$ cat src/rtl/mem_arbiter.sv
// Memory-side arbiter: grants the icache or the dcache to a single-ported RAM.
// Dcache has priority, with a starvation guard for icache and a per-grant timeout.
module mem_arbiter #(
    parameter int unsigned STARVE_LIMIT = 4,
    parameter int unsigned TIMEOUT      = 64
) (
    input  logic        CLK,
    input  logic        RST,
    input  logic        iREN,
    input  logic [31:0] iaddr,
    output logic        iwait,
    output logic [31:0] iload,
    input  logic        dREN,
    input  logic        dWEN,
    input  logic [31:0] daddr,
    input  logic [31:0] dstore,
    output logic        dwait,
    output logic [31:0] dload,
    output logic        ramREN,
    output logic        ramWEN,
    output logic [31:0] ramaddr,
    output logic [31:0] ramstore,
    input  logic [31:0] ramload,
    input  logic [1:0]  ramstate,
    output logic        timeout,
    output logic [7:0]  err_cnt
);

    typedef enum logic [1:0] {S_IDLE, S_IGNT, S_DGNT} state_t;
    typedef enum logic [1:0] {RAM_FREE, RAM_BUSY, RAM_ACCESS, RAM_ERROR} ramstate_t;

    localparam logic [3:0] LP_STARVE_MAX = 4'(STARVE_LIMIT);
    localparam logic [7:0] LP_TIMER_LAST = 8'(TIMEOUT - 1);

    state_t     r_state;
    state_t     w_next;
    ramstate_t  w_ram;
    logic [3:0] r_starve;
    logic [3:0] w_starve_next;
    logic [7:0] r_timer;
    logic [7:0] r_err_cnt;
    logic       r_timeout;
    logic       w_dreq;
    logic       w_owner_req;
    logic       w_access;
    logic       w_error;
    logic       w_expire;

    assign w_ram   = ramstate_t'(ramstate);
    assign w_dreq  = dREN | dWEN;
    assign timeout = r_timeout;
    assign err_cnt = r_err_cnt;

    // Arbitration, grant completion and starvation bookkeeping.
    always_comb begin
        w_next        = r_state;
        w_starve_next = r_starve;
        w_owner_req   = 1'b0;
        w_access      = 1'b0;
        w_error       = 1'b0;
        w_expire      = 1'b0;

        case (r_state)
            S_IDLE: begin
                if (w_dreq && !(iREN && (r_starve == LP_STARVE_MAX))) begin
                    w_next = S_DGNT;
                end else if (iREN) begin
                    w_next = S_IGNT;
                end
            end
            S_IGNT:  w_owner_req = iREN;
            S_DGNT:  w_owner_req = w_dreq;
            default: w_next = S_IDLE;
        endcase

        if (r_state != S_IDLE) begin
            w_access = w_owner_req && (w_ram == RAM_ACCESS);
            w_error  = w_owner_req && (w_ram == RAM_ERROR);
            // The last allowed waiting cycle: expire registers the pulse for the IDLE cycle.
            w_expire = w_owner_req && !w_access && (r_timer == LP_TIMER_LAST);

            if (!w_owner_req || w_access || w_expire) begin
                w_next = S_IDLE;
            end

            if (w_access) begin
                if ((r_state == S_DGNT) && iREN) begin
                    w_starve_next = (r_starve == LP_STARVE_MAX) ? r_starve : r_starve + 4'd1;
                end else begin
                    w_starve_next = '0;
                end
            end
        end
    end

    // RAM strobes and cache returns; strobes follow the owner's live enable.
    always_comb begin
        iwait    = 1'b1;
        dwait    = 1'b1;
        iload    = '0;
        dload    = '0;
        ramREN   = 1'b0;
        ramWEN   = 1'b0;
        ramaddr  = '0;
        ramstore = '0;

        case (r_state)
            S_IGNT: begin
                ramaddr = iaddr;
                ramREN  = iREN;
                if (w_access) begin
                    iwait = 1'b0;
                    iload = ramload;
                end
            end
            S_DGNT: begin
                ramaddr = daddr;
                if (dWEN) begin
                    ramWEN   = 1'b1;
                    ramstore = dstore;
                end else begin
                    ramREN = dREN;
                end
                if (w_access) begin
                    dwait = 1'b0;
                    if (!dWEN) begin
                        dload = ramload;
                    end
                end
            end
            default: ;
        endcase
    end

    always_ff @(posedge CLK or posedge RST) begin
        if (RST) begin
            r_state   <= S_IDLE;
            r_starve  <= '0;
            r_timer   <= '0;
            r_err_cnt <= '0;
            r_timeout <= 1'b0;
        end else begin
            r_state   <= w_next;
            r_starve  <= w_starve_next;
            r_timeout <= w_expire;
            if ((r_state == S_IDLE) || (w_next == S_IDLE)) begin
                r_timer <= '0;
            end else begin
                r_timer <= r_timer + 8'd1;
            end
            if (w_error && (r_err_cnt != 8'hFF)) begin
                r_err_cnt <= r_err_cnt + 8'd1;
            end
        end
    end

endmodule

$ cat config.mk
export PLATFORM = asap7
export DESIGN_NAME = mem_arbiter
export DESIGN_NICKNAME = d
export VERILOG_FILES = /design/src/rtl/mem_arbiter.sv
export SDC_FILE = /design/constraint.sdc
export NUM_CORES = 1
export LEC_CHECK = 0
export BUFFER_PORTS_ARGS = -buffer_cell BUFx2_ASAP7_75t_R
export CAP_MARGIN = 20
export CORE_ASPECT_RATIO = 0.7
export CORE_MARGIN = 1
export CORE_UTILIZATION = 30
export CORNER = TC
export CTS_BUF_LIST = BUFx4_ASAP7_75t_R
export DETAILED_ROUTE_END_ITERATION = 6
export PLACE_DENSITY = 0.69
export SLEW_MARGIN = 15
export SYNTH_ARGS = -nofsm -noshare
export SYNTH_HDL_FRONTEND = slang
export SYNTH_SLANG_ARGS = --single-unit
$ cat constraint.sdc
# times in ps, capacitances in fF
create_clock -name CLK -period 430 [get_ports CLK]
set_input_delay 43 -clock CLK [delete_from_list [all_inputs] [get_ports CLK]]
set_output_delay 43 -clock CLK [all_outputs]
set_load 1 [all_outputs]
; ---- Word level (Yosys, flattened, before mapping)
; Index checks and enable logic that the tools add are counted.
[totals]
ff_bits = 23
elab_cells = 63
output_inout_bits = 141
inputBits = 135
[classes]
reduce_logical = 19
bitwise_logic = 1
add_sub_neg = 3
n_eq_ne = 8
n_mux = 27
[op_table]
columns = op, count
row1 = $mux W32, 7
row2 = $pmux W32 S2, 1
row3 = $add A8 B1 Y8 const B, 2
row4 = $mux W1, 9
row5 = $eq A8 B6 Y1 const B, 1
row6 = $logic_and A1 B1 Y1, 8
row7 = $mux W2, 4
row8 = $mux W4, 2
row9 = $mux W8, 1
row10 = $ne A8 B8 Y1 const B, 1
row11 = $eq A2 B2 Y1 const B, 3
row12 = $add A4 B1 Y4 const B, 1
row13 = $eq A4 B3 Y1 const B, 1
row14 = $logic_not A2 Y1, 2
row15 = $pmux W1 S2, 2
row16 = $pmux W2 S2, 1
row17 = $logic_not A1 Y1, 3
row18 = $logic_or A1 B1 Y1, 3
row19 = $reduce_and A3 Y1, 1
row20 = $eq A2 B1 Y1 const B, 1
row21 = $ne A2 B2 Y1 const B, 1
row22 = $reduce_bool A2 Y1, 1
row23 = $reduce_or A2 Y1, 1
row24 = $or A1 B1 Y1, 1

; ---- Depth between registers and ports, before layout
; Gate-level depths: netlist of the first run.
[logic_depth]
word_depth = 12
ltp_mapped = 7
ltp_nobuf = 5

; ---- Worst setup path before layout of the first run
; OpenSTA, ideal clock, no wires.
[synth_timing]
kind = flip-flop to output port
from = register r_state[1]
to = output port dload[10]
slack_ps = 122.1
arrival_time_ps = 264.9
path_buffers = 2
required_ps = 387.0
stages_incl_launch_ff = 8
cell_sequence = DFFASRHQNx1 > INVx1 > OA211x2 > OA21x2 > BUFx2 > AND3x1 > BUFx2 > AND2x2
[synth_between]
elab_chain_len = 6
[synth_lines]
columns = element, line
row1 = "start, declared", 35  ; state_t r_state;
row2 = "start signal, assigned", 143  ; r_state <= w_next;
row3 = $eq A2 B2 Y1 / $eq A2 B1 Y1 (equally long branches), "63, 107"
row4 = $pmux W1 S2, 63  ; case (r_state)
row5 = $logic_and A1 B1 Y1, 77  ; w_access = w_owner_req && (w_ram == RAM_ACCESS);
row6 = $mux W1, 76  ; if (r_state != S_IDLE) begin
row7 = $mux W32, 124  ; if (w_access) begin
row8 = $mux W32 (*), 107  ; case (r_state)
row9 = "end, declared", 18  ; output logic [31:0] dload,
; Mark *: on every way between the ends. The rest lies on a longest branch, timed or not.

; ---- Worst setup path in the final report of the first run
[layout_timing]
from = register r_state[1]
to = output port dload[0]
; The elaborated chain is that of the path after synthesis.

==> results.json, run 1 <==
{
  "status": "complete, no violations",
  "wl_per_cell_um": 1.95,
  "critPathLaunchType": "flip-flop",
  "rsz0062_at_grt": "no",
  "cts_tree": "built",
  "ys_seq_area_frac": 0.266,
  "peakVddDrop_mv": 1.39,
  "cts_setup_buffers": 0,
  "grtUsageTotal": 0.0861,
  "critPathCaptureType": "output port",
  "critPathSlowestCell": "DFFASRHQNx1",
  "final.setup.tns_ps": 0,
  "hold_path.class": "in2reg",
  "grt_start_max_net_pins": 39,
  "final_antenna_net_count": 0,
  "cts_resized": 0,
  "utilization": 0.508,
  "yosysWarningCount": 1,
  "final_nets": 697,
  "worst_clock_skew_ps": 3.80,
  "start_util": 0.305,
  "clkSlewWorstSetupHoldPaths_ps": 24,
  "die_w_um": 14.5,
  "die_y_um": 10.7,
  "ys_types": 29,
  "critPathMaxFanout": 32,
  "vias": 3826,
  "fmax_ghz": 2.52,
  "cts.sinks": 23,
  "drc_errors": 0,
  "grt_pass1_vias": 3636,
  "tightestPinTransition_ps": 202,
  "synth_area_um2": 32.7,
  "finalCriticalPeriod_ps": 397,
  "synth-seq-cells": 23,
  "maxSlewViolCount": 0,
  "ioPinCount": 276,
  "powerDensity_nw_per_um2": 6810,
  "port_buffers": 275,
  "drt_first_pass_iters": 2,
  "required_ps": 387,
  "htree_levels": 1,
  "synthToLayoutAreaGrowth_pct": 66.6,
  "core_area_um2": 107,
  "cts_buffers": 3,
  "criticalPathCategory": "reg2out",
  "hold_buffers": 0,
  "dieArea_um2": 155,
  "vias_per_cell": 6.12,
  "leakagePower_nw": 51.3,
  "wl_um": 1220,
  "place_congestion": 0.610,
  "syn_inst": 279,
  "grt_pass1_wl_um": 1750,
  "max_stage_delay_ps": 70,
  "cap_violations": 0,
  "clk-insertion-delay-late_ps": 53,
  "arrival_ps": 354,
  "gr-total-overflow": 0,
  "initialDrtViolationCount": 158,
  "drive_above_1_share": 0.661,
  "place_hpwl_um": 1060,
  "syn_avg_cell_area_um2": 0.117,
  "antenna_cells": 0,
  "final_hold_viol_count": 0,
  "cp_cell_sequence": "INVx1 > OA211x2 > OA21x2 > AND3x1 > BUFx3 > AND2x2 > BUFx2",
  "root_buffer": "BUFx4",
  "relSlewSlack": 0.369,
  "std_cell_rows": 32,
  "setup_viol": 0,
  "post-route-period-util": 0.924,
  "hold_slack_ps": 24.1,
  "clockBufferDepth": 2
}
## cell families (layout without fill, tap and decap cells)
group,count (synthesis),after routing,synth area share
AO/OA/AOI/OAI,57,57,0.213
XOR/XNOR,5,5,0.0254
buffers and inverters,46,306,0.0873
flip-flops,23,23,0.266
other,1,23,0.00134
AND/OR/NAND/NOR,147,147,0.406
## cell type report
cell class / count / area (µm²)
clock buffer: 4 / 0.408
fill: 565 / 52.8
inverter: 23 / 1.01
multi-input combinational: 209 / 21.1
sequential: 23 / 8.72
tap: 64 / 1.87
tie: 23 / 1.01
timing repair buffer: 279 / 20.4
## cell usage after synthesis
library cell | n | share of area
INVx1 | 23 | 0.031
BUFx8 | 1 | 0.0053
BUFx6f | 1 | 0.0045
AND3x1 | 43 | 0.11
AND2x2 | 72 | 0.19
OR4x1 | 4 | 0.012
XOR2x2 | 2 | 0.0098
OR2x2 | 2 | 0.0053
OA21x2 | 5 | 0.016
OR5x1 | 1 | 0.0036
AOI21x1 | 6 | 0.021
OA211x2 | 3 | 0.011
NAND2x1 | 10 | 0.027
AO32x1 | 3 | 0.011
AO22x1 | 32 | 0.13
BUFx2 | 21 | 0.047
AND4x1 | 3 | 0.0094
TIEHIx1 | 1 | 0.0013
NOR2x1 | 4 | 0.011
OR4x2 | 2 | 0.0071
XNOR2x2 | 1 | 0.0049
AND5x1 | 1 | 0.0036
OR3x1 | 4 | 0.011
DFFASRHQNx1 | 23 | 0.27
AOI22x1 | 1 | 0.0045
AND5x2 | 1 | 0.0089
AO21x1 | 3 | 0.0080
OAI21x1 | 4 | 0.014
XNOR2x1 | 2 | 0.011
## sequential cells by signal (all words and copies together), names as in the netlist
signal,cells
r_state,2
r_timer,8
timeout,1
err_cnt,8
r_starve,4
## metal layers
layer  vias up  share of wire  routed length (µm)  global-route usage
M6           0              0                   0                   0
M3         369           0.38                 459               0.151
M2        1792           0.32                 392               0.177
M5           0           0.14                 166              0.0477
M1        1500              -                   -                   -
M4         165           0.16                 197              0.0521
M7           -              0                   0                   0
## critical path: cells and delay by family (launching register included)
family / cells / cell delay [ps]
simple gates: 2 / 62
compound gates: 2 / 77
buf+inv: 3 / 85
flops: 1 / 70
## worst paths after layout
| path | start | endpoint | slack (ps) | depth (start not counted) |
|---|---|---|---|---|
| setup reg to reg | r_state[0] | err_cnt[5] | 103 | 6 |
| min in group asynchronous | RST | r_starve[0] | 34 | 2 |
| max in group asynchronous | RST | r_starve[3] | 364 | 2 |
| setup / recovery | r_state[1] | dload[0] | 33 | 7 |
| hold / removal | iREN | r_starve[3] | 24 | 2 |
| hold reg to reg | err_cnt[7] | err_cnt[7] | 59 | 1 |
## cells in the final DEF (no fill, tap or decap), types with 5 or more instances in the layout
master         n
TIEHIx1       23
AND3x1        43
NAND2x1       10
AOI21x1        6
INVx1         23
DFFASRHQNx1   23
AO22x1        32
BUFx2        275
OA21x2         5
AND2x2        72
## stage by stage
stage	cells	power (mW)	setup slack (ps)	instance area [µm²]
final	625	0.371	32.6	54.5
after global routing	625	0.387	18.8	54.5
after detailed placement	621	0.339	93.4	54.1
after global placement	621	0.336	102	54.1
after floorplan	301	0.245	122	33.7
after CTS	625	0.373	33.5	54.5
## power by group
group          switching, mW  internal (mW)
registers             0.0220         0.0754
logic                  0.111          0.128
clock network         0.0180         0.0168
total                  0.151          0.220
Power figures use the tool's default switching activity.
==> inputs of run 2 (changes only) <==
Settings changed: ABC_AREA set to 1, PLACE_DENSITY 0.69 to unset.
==> results.json, run 2 <==
{
  "synth_area_um2": 41.8,
  "yosysTopAreaCell": "DFFASRHQNx1",
  "setup_viol": 0,
  "grt_pass1_vias": 4108,
  "cts_buffers": 3,
  "place_hpwl_um": 1260,
  "leakagePower_nw": 58.3,
  "fmax_ghz": 2.42,
  "critPathCaptureType": "output port",
  "final_nets": 733,
  "finalCriticalPeriod_ps": 412,
  "final.setup.tns_ps": 0,
  "dieArea_um2": 191,
  "status": "complete, no violations",
  "layout_commonest_cell": "BUFx2",
  "ioPinCount": 276,
  "drt_first_pass_iters": 4,
  "yosys.area.top_type_share": 0.209,
  "syn_inst": 317,
  "std_cell_rows": 36,
  "layout_common_cells": "BUFx2, AND3x1, AND3x4",
  "vias_per_cell": 6.46,
  "syn_avg_cell_area_um2": 0.132,
  "synth_commonest_cells": "AND3x1, AND3x4, AO22x1",
  "cts_tree": "built",
  "synth-seq-cells": 23,
  "power_mw": 0.404,
  "htree_levels": 1,
  "die_w_um": 16.1,
  "start_util": 0.306,
  "wl_per_cell_um": 2.22,
  "synthArstFlopShare": 1.00,
  "peakVddDrop_mv": 2.53,
  "place_congestion": 0.607,
  "required_ps": 387,
  "clockBufferDepth": 2,
  "maxSlewViolCount": 0,
  "yosysMostFrequentCell": "AND3x1",
  "wl_um": 1490,
  "grtUsageTotal": 0.0876,
  "rsz0062_at_grt": "no",
  "grt_start_max_net_pins": 67,
  "clk-insertion-delay-late_ps": 53,
  "ys_types": 26,
  "clkSlewWorstSetupHoldPaths_ps": 25,
  "ys_seq_area_frac": 0.209,
  "cts.sinks": 23,
  "cts_resized": 0,
  "critPathLaunchType": "flip-flop",
  "drc_errors": 0,
  "tightestPinTransition_ps": 202,
  "final_hold_viol_count": 0,
  "relSlewSlack": 0.368,
  "post-route-period-util": 0.959,
  "root_buffer": "BUFx4",
  "worst_clock_skew_ps": 3.08,
  "cap_violations": 0,
  "antenna_cells": 0,
  "critPathMaxFanout": 26,
  "synthToLayoutAreaGrowth_pct": 52.1,
  "hold_buffers": 0,
  "initialDrtViolationCount": 127,
  "grt_pass1_wl_um": 2160,
  "port_buffers": 275,
  "final_antenna_net_count": 0,
  "hold_path.class": "in2reg",
  "yosys_most_used_dff": "DFFASRHQNx1",
  "yosys-top-cells-area": "DFFASRHQNx1, AND3x4, AND3x1, AO22x1, OAI21x1",
  "core_area_um2": 136,
  "arrival_ps": 369,
  "powerDensity_nw_per_um2": 6350,
  "cts_setup_buffers": 0,
  "drive_above_1_share": 0.590,
  "gr-total-overflow": 0,
  "vias": 4322,
  "yosysWarningCount": 1,
  "die_y_um": 11.9,
  "criticalPathCategory": "reg2out"
}
[run 2: cell types whose count changed after synthesis, sizes merged, moves of 6 or more]
cell / previous run / this run
AND3: 43 / 100
OR4: 6 / 0
OAI21: 4 / 28
INV: 23 / 29
XOR2: 2 / 8
AND2: 72 / 4
NOR2: 4 / 23
NAND2: 10 / 16
[run 2: power breakdown]
| part | switching [mW] | leakage (nW) | internal (mW) | total (mW) |
|---|---|---|---|---|
| logic | 0.158 | 54.4 | 0.132 | 0.290 |
| registers | 0.0166 | 3.50 | 0.0644 | 0.0810 |
| clock network | 0.0190 | 0.409 | 0.0133 | 0.0323 |
| total | 0.194 | 58.3 | 0.210 | 0.404 |
[run 2: through the flow]
stage / setup WS, ps / hold WS, ps / cell area, µm² / utilization / instances
after floorplan: 146 / 56.5 / 42.7 / - / 339
after CTS: 16.1 / 21.3 / 63.6 / 0.466 / 669
after global routing: 1.55 / 22.3 / 63.6 / 0.466 / 669
final: 17.6 / 23.0 / 63.6 / 0.466 / 669
after global placement: 83.2 / 59.3 / 63.2 / 0.463 / 665
after detailed placement: 78.2 / 60.1 / 63.2 / 0.463 / 665
[run 2: path summary, 6_finish.rpt]
kind,cells after the start,slack (ps),start,to
max in group asynchronous,2,360,RST,r_timer[3]
hold / removal,4,23,dREN,r_state[0]
setup / recovery,8,18,r_state[1],iload[11]
min in group asynchronous,2,37,RST,err_cnt[3]
hold reg to reg,1,59,r_timer[5],r_timer[5]
setup reg to reg,5,142,r_state[0],err_cnt[0]
[run 2: worst max-delay path, cell delays in order, from the launching register on]
cell and delay [ps]:
DFFASRHQNx1 81, INVx3 21, NAND2x2 18, NOR2x2 20, INVx2 12, AOI21x1 55
BUFx6f 49, AND3x4 34, BUFx2 19
[run 2: layout make-up]
cell class / count / area [µm²]
tie cells: 23 / 1.01
multi-input cells: 236 / 29.2
well taps: 72 / 2.10
clock inverters: 1 / 0.0583
inverters: 29 / 1.37
flip-flops and latches: 23 / 8.72
fillers: 723 / 72.9
clock buffers: 3 / 0.306
repair buffers: 282 / 20.8
[run 2: logic make-up after synthesis]
logic type,after synthesis,synth area share
AOI/OAI and AO/OA,70,0.205
xor gates and xnor gates,10,0.0384
buffers and inverters,57,0.0908
DFF,23,0.209
other,1,0.00105
and+or+nand+nor,156,0.457
[run 2: layer usage]
metal	global-route usage	part of all wire	vias to the layer above	wire, µm
M1	-	-	1644	-
M2	0.186	0.33	2103	491
M3	0.142	0.36	395	540
M4	0.0665	0.17	178	258
M5	0.0417	0.13	2	198
M6	0	0	0	0
M7	0	0	-	0
==> inputs of run 3 (changes only) <==
Settings changed: REMOVE_ABC_BUFFERS set to 1.
==> results.json, run 3 (synthesis results as in run 2) <==
{
  "status": "complete, no violations",
  "critical_path_buf_inv_count": 3,
  "fin_cells": 667,
  "htree_levels": 1,
  "wl_um": 1450,
  "crit_family": "simple AND/OR/NAND/NOR gates",
  "cts_buffers": 3,
  "grt_pass1_vias": 4122,
  "port_buffers": 275,
  "pwr-share-clk": 0.082,
  "root_buffer": "BUFx4",
  "p_comb_frac": 0.719,
  "die_y_um": 11.9,
  "critPathSlowestCell": "DFFASRHQNx1",
  "utilization": 0.464,
  "std_cell_rows": 36,
  "power_mw": 0.405,
  "place_ws_ps": 96.0,
  "critPathCaptureType": "output port",
  "wl_per_cell_um": 2.18,
  "setup_viol": 0,
  "max_stage_delay_ps": 87,
  "final_antenna_net_count": 0,
  "rsz0062_at_grt": "no",
  "initialDrtViolationCount": 86,
  "critPathMaxFanout": 66,
  "critPathLaunchType": "flip-flop",
  "start_util": 0.306,
  "cts.sinks": 23,
  "dp_cells": 663,
  "sw_frac_of_total": 0.483,
  "ioPinCount": 276,
  "fmax_ghz": 2.42,
  "criticalPathCategory": "reg2out",
  "internal_power_mw": 0.210,
  "clkSlewWorstSetupHoldPaths_ps": 26,
  "die_w_um": 16.1,
  "cts_tree": "built",
  "grt_pass1_wl_um": 2110,
  "layout_common_cells": "BUFx2, AND3x1, AND3x4",
  "leakagePower_nw": 57.9,
  "worst_clock_skew_ps": 3.47,
  "drive_above_1_share": 0.588,
  "hold_slack_ps": 24.5,
  "clk-insertion-delay-late_ps": 54,
  "finalCriticalPeriod_ps": 412,
  "gr-total-overflow": 0,
  "final_nets": 731,
  "place_area_um2": 63.0,
  "pwr-share-seq": 0.199,
  "place_hpwl_um": 1220,
  "cts_resized": 0,
  "required_ps": 387,
  "hold_path.class": "in2reg",
  "dieArea_um2": 191,
  "worst_slack_ps": 17.5,
  "post-route-period-util": 0.959,
  "finish.instance_area_um2": 63.4,
  "cts_setup_buffers": 0,
  "switching_power_mw": 0.196,
  "place_congestion": 0.618,
  "grtUsageTotal": 0.0850,
  "maxSlewViolCount": 0,
  "tightestPinTransition_ps": 211,
  "final.setup.tns_ps": 0,
  "antenna_cells": 0,
  "powerDensity_nw_per_um2": 6400,
  "synthToLayoutAreaGrowth_pct": 51.7,
  "peakVddDrop_mv": 1.53,
  "cp_cell_sequence": "NAND2x2 > NOR2x2 > INVx2 > AOI21x1 > BUFx6f > AND3x4 > BUFx2",
  "hold_buffers": 0,
  "drc_errors": 0,
  "vias_per_cell": 6.39,
  "arrival_ps": 369,
  "relSlewSlack": 0.340,
  "layout_commonest_cell": "BUFx2",
  "final_hold_viol_count": 0,
  "clockBufferDepth": 2,
  "grt_start_max_net_pins": 67,
  "cap_violations": 0,
  "core_area_um2": 136,
  "drt_first_pass_iters": 3,
  "vias": 4262
}
run 3: changes by cell type in the layout (fill, tap and decap cells not counted):
cell   previous run  this run
BUFx3             5         3
run 3: worst paths after layout:
kind                         endpoint  cells past startpoint  slack (ps)       start
setup reg to reg           err_cnt[0]                      5         147  r_state[0]
hold / removal             r_state[1]                      4          25        iREN
max in group asynchronous  r_timer[6]                      2         358         RST
min in group asynchronous  err_cnt[6]                      2          36         RST
setup / recovery             iload[3]                      7          18  r_state[0]
hold reg to reg            err_cnt[7]                      1          59  err_cnt[7]
run 3: power by group through the flow:
stage | Combinational, mW | Sequential (mW) | Clock, mW
final | 0.292 | 0.0807 | 0.0331
after global routing | 0.307 | 0.0820 | 0.0361
after CTS | 0.293 | 0.0808 | 0.0350
after detailed placement | 0.292 | 0.0823 | 0
after global placement | 0.291 | 0.0819 | 0
after floorplan | 0.182 | 0.0807 | 0
run 3: routing by layer:
layer | global-route usage | up-vias | routed length (µm)
M5 | 0.0409 | 0 | 182
M7 | 0 | - | 0
M6 | 0 | 0 | 0
M1 | - | 1640 | -
M2 | 0.171 | 2073 | 474
M3 | 0.146 | 370 | 549
M4 | 0.0642 | 179 | 247
run 3: area by class of cell:
type / instances / area [µm²]
clock buffer: 3 / 0.306
tap: 72 / 2.10
multi-input combinational: 236 / 29.2
tie: 23 / 1.01
inverter: 29 / 1.37
clock inverter: 1 / 0.0583
timing repair buffer: 280 / 20.6
fill: 706 / 73.1
sequential: 23 / 8.72
run 3: worst register-to-register path, stage delays in order (launching register included):
cell and delay, ps:
DFFASRHQNx1 87, NAND2x2 36, NOR2x2 22, OAI21x1 54, NOR2x2 33, XOR2x2 38
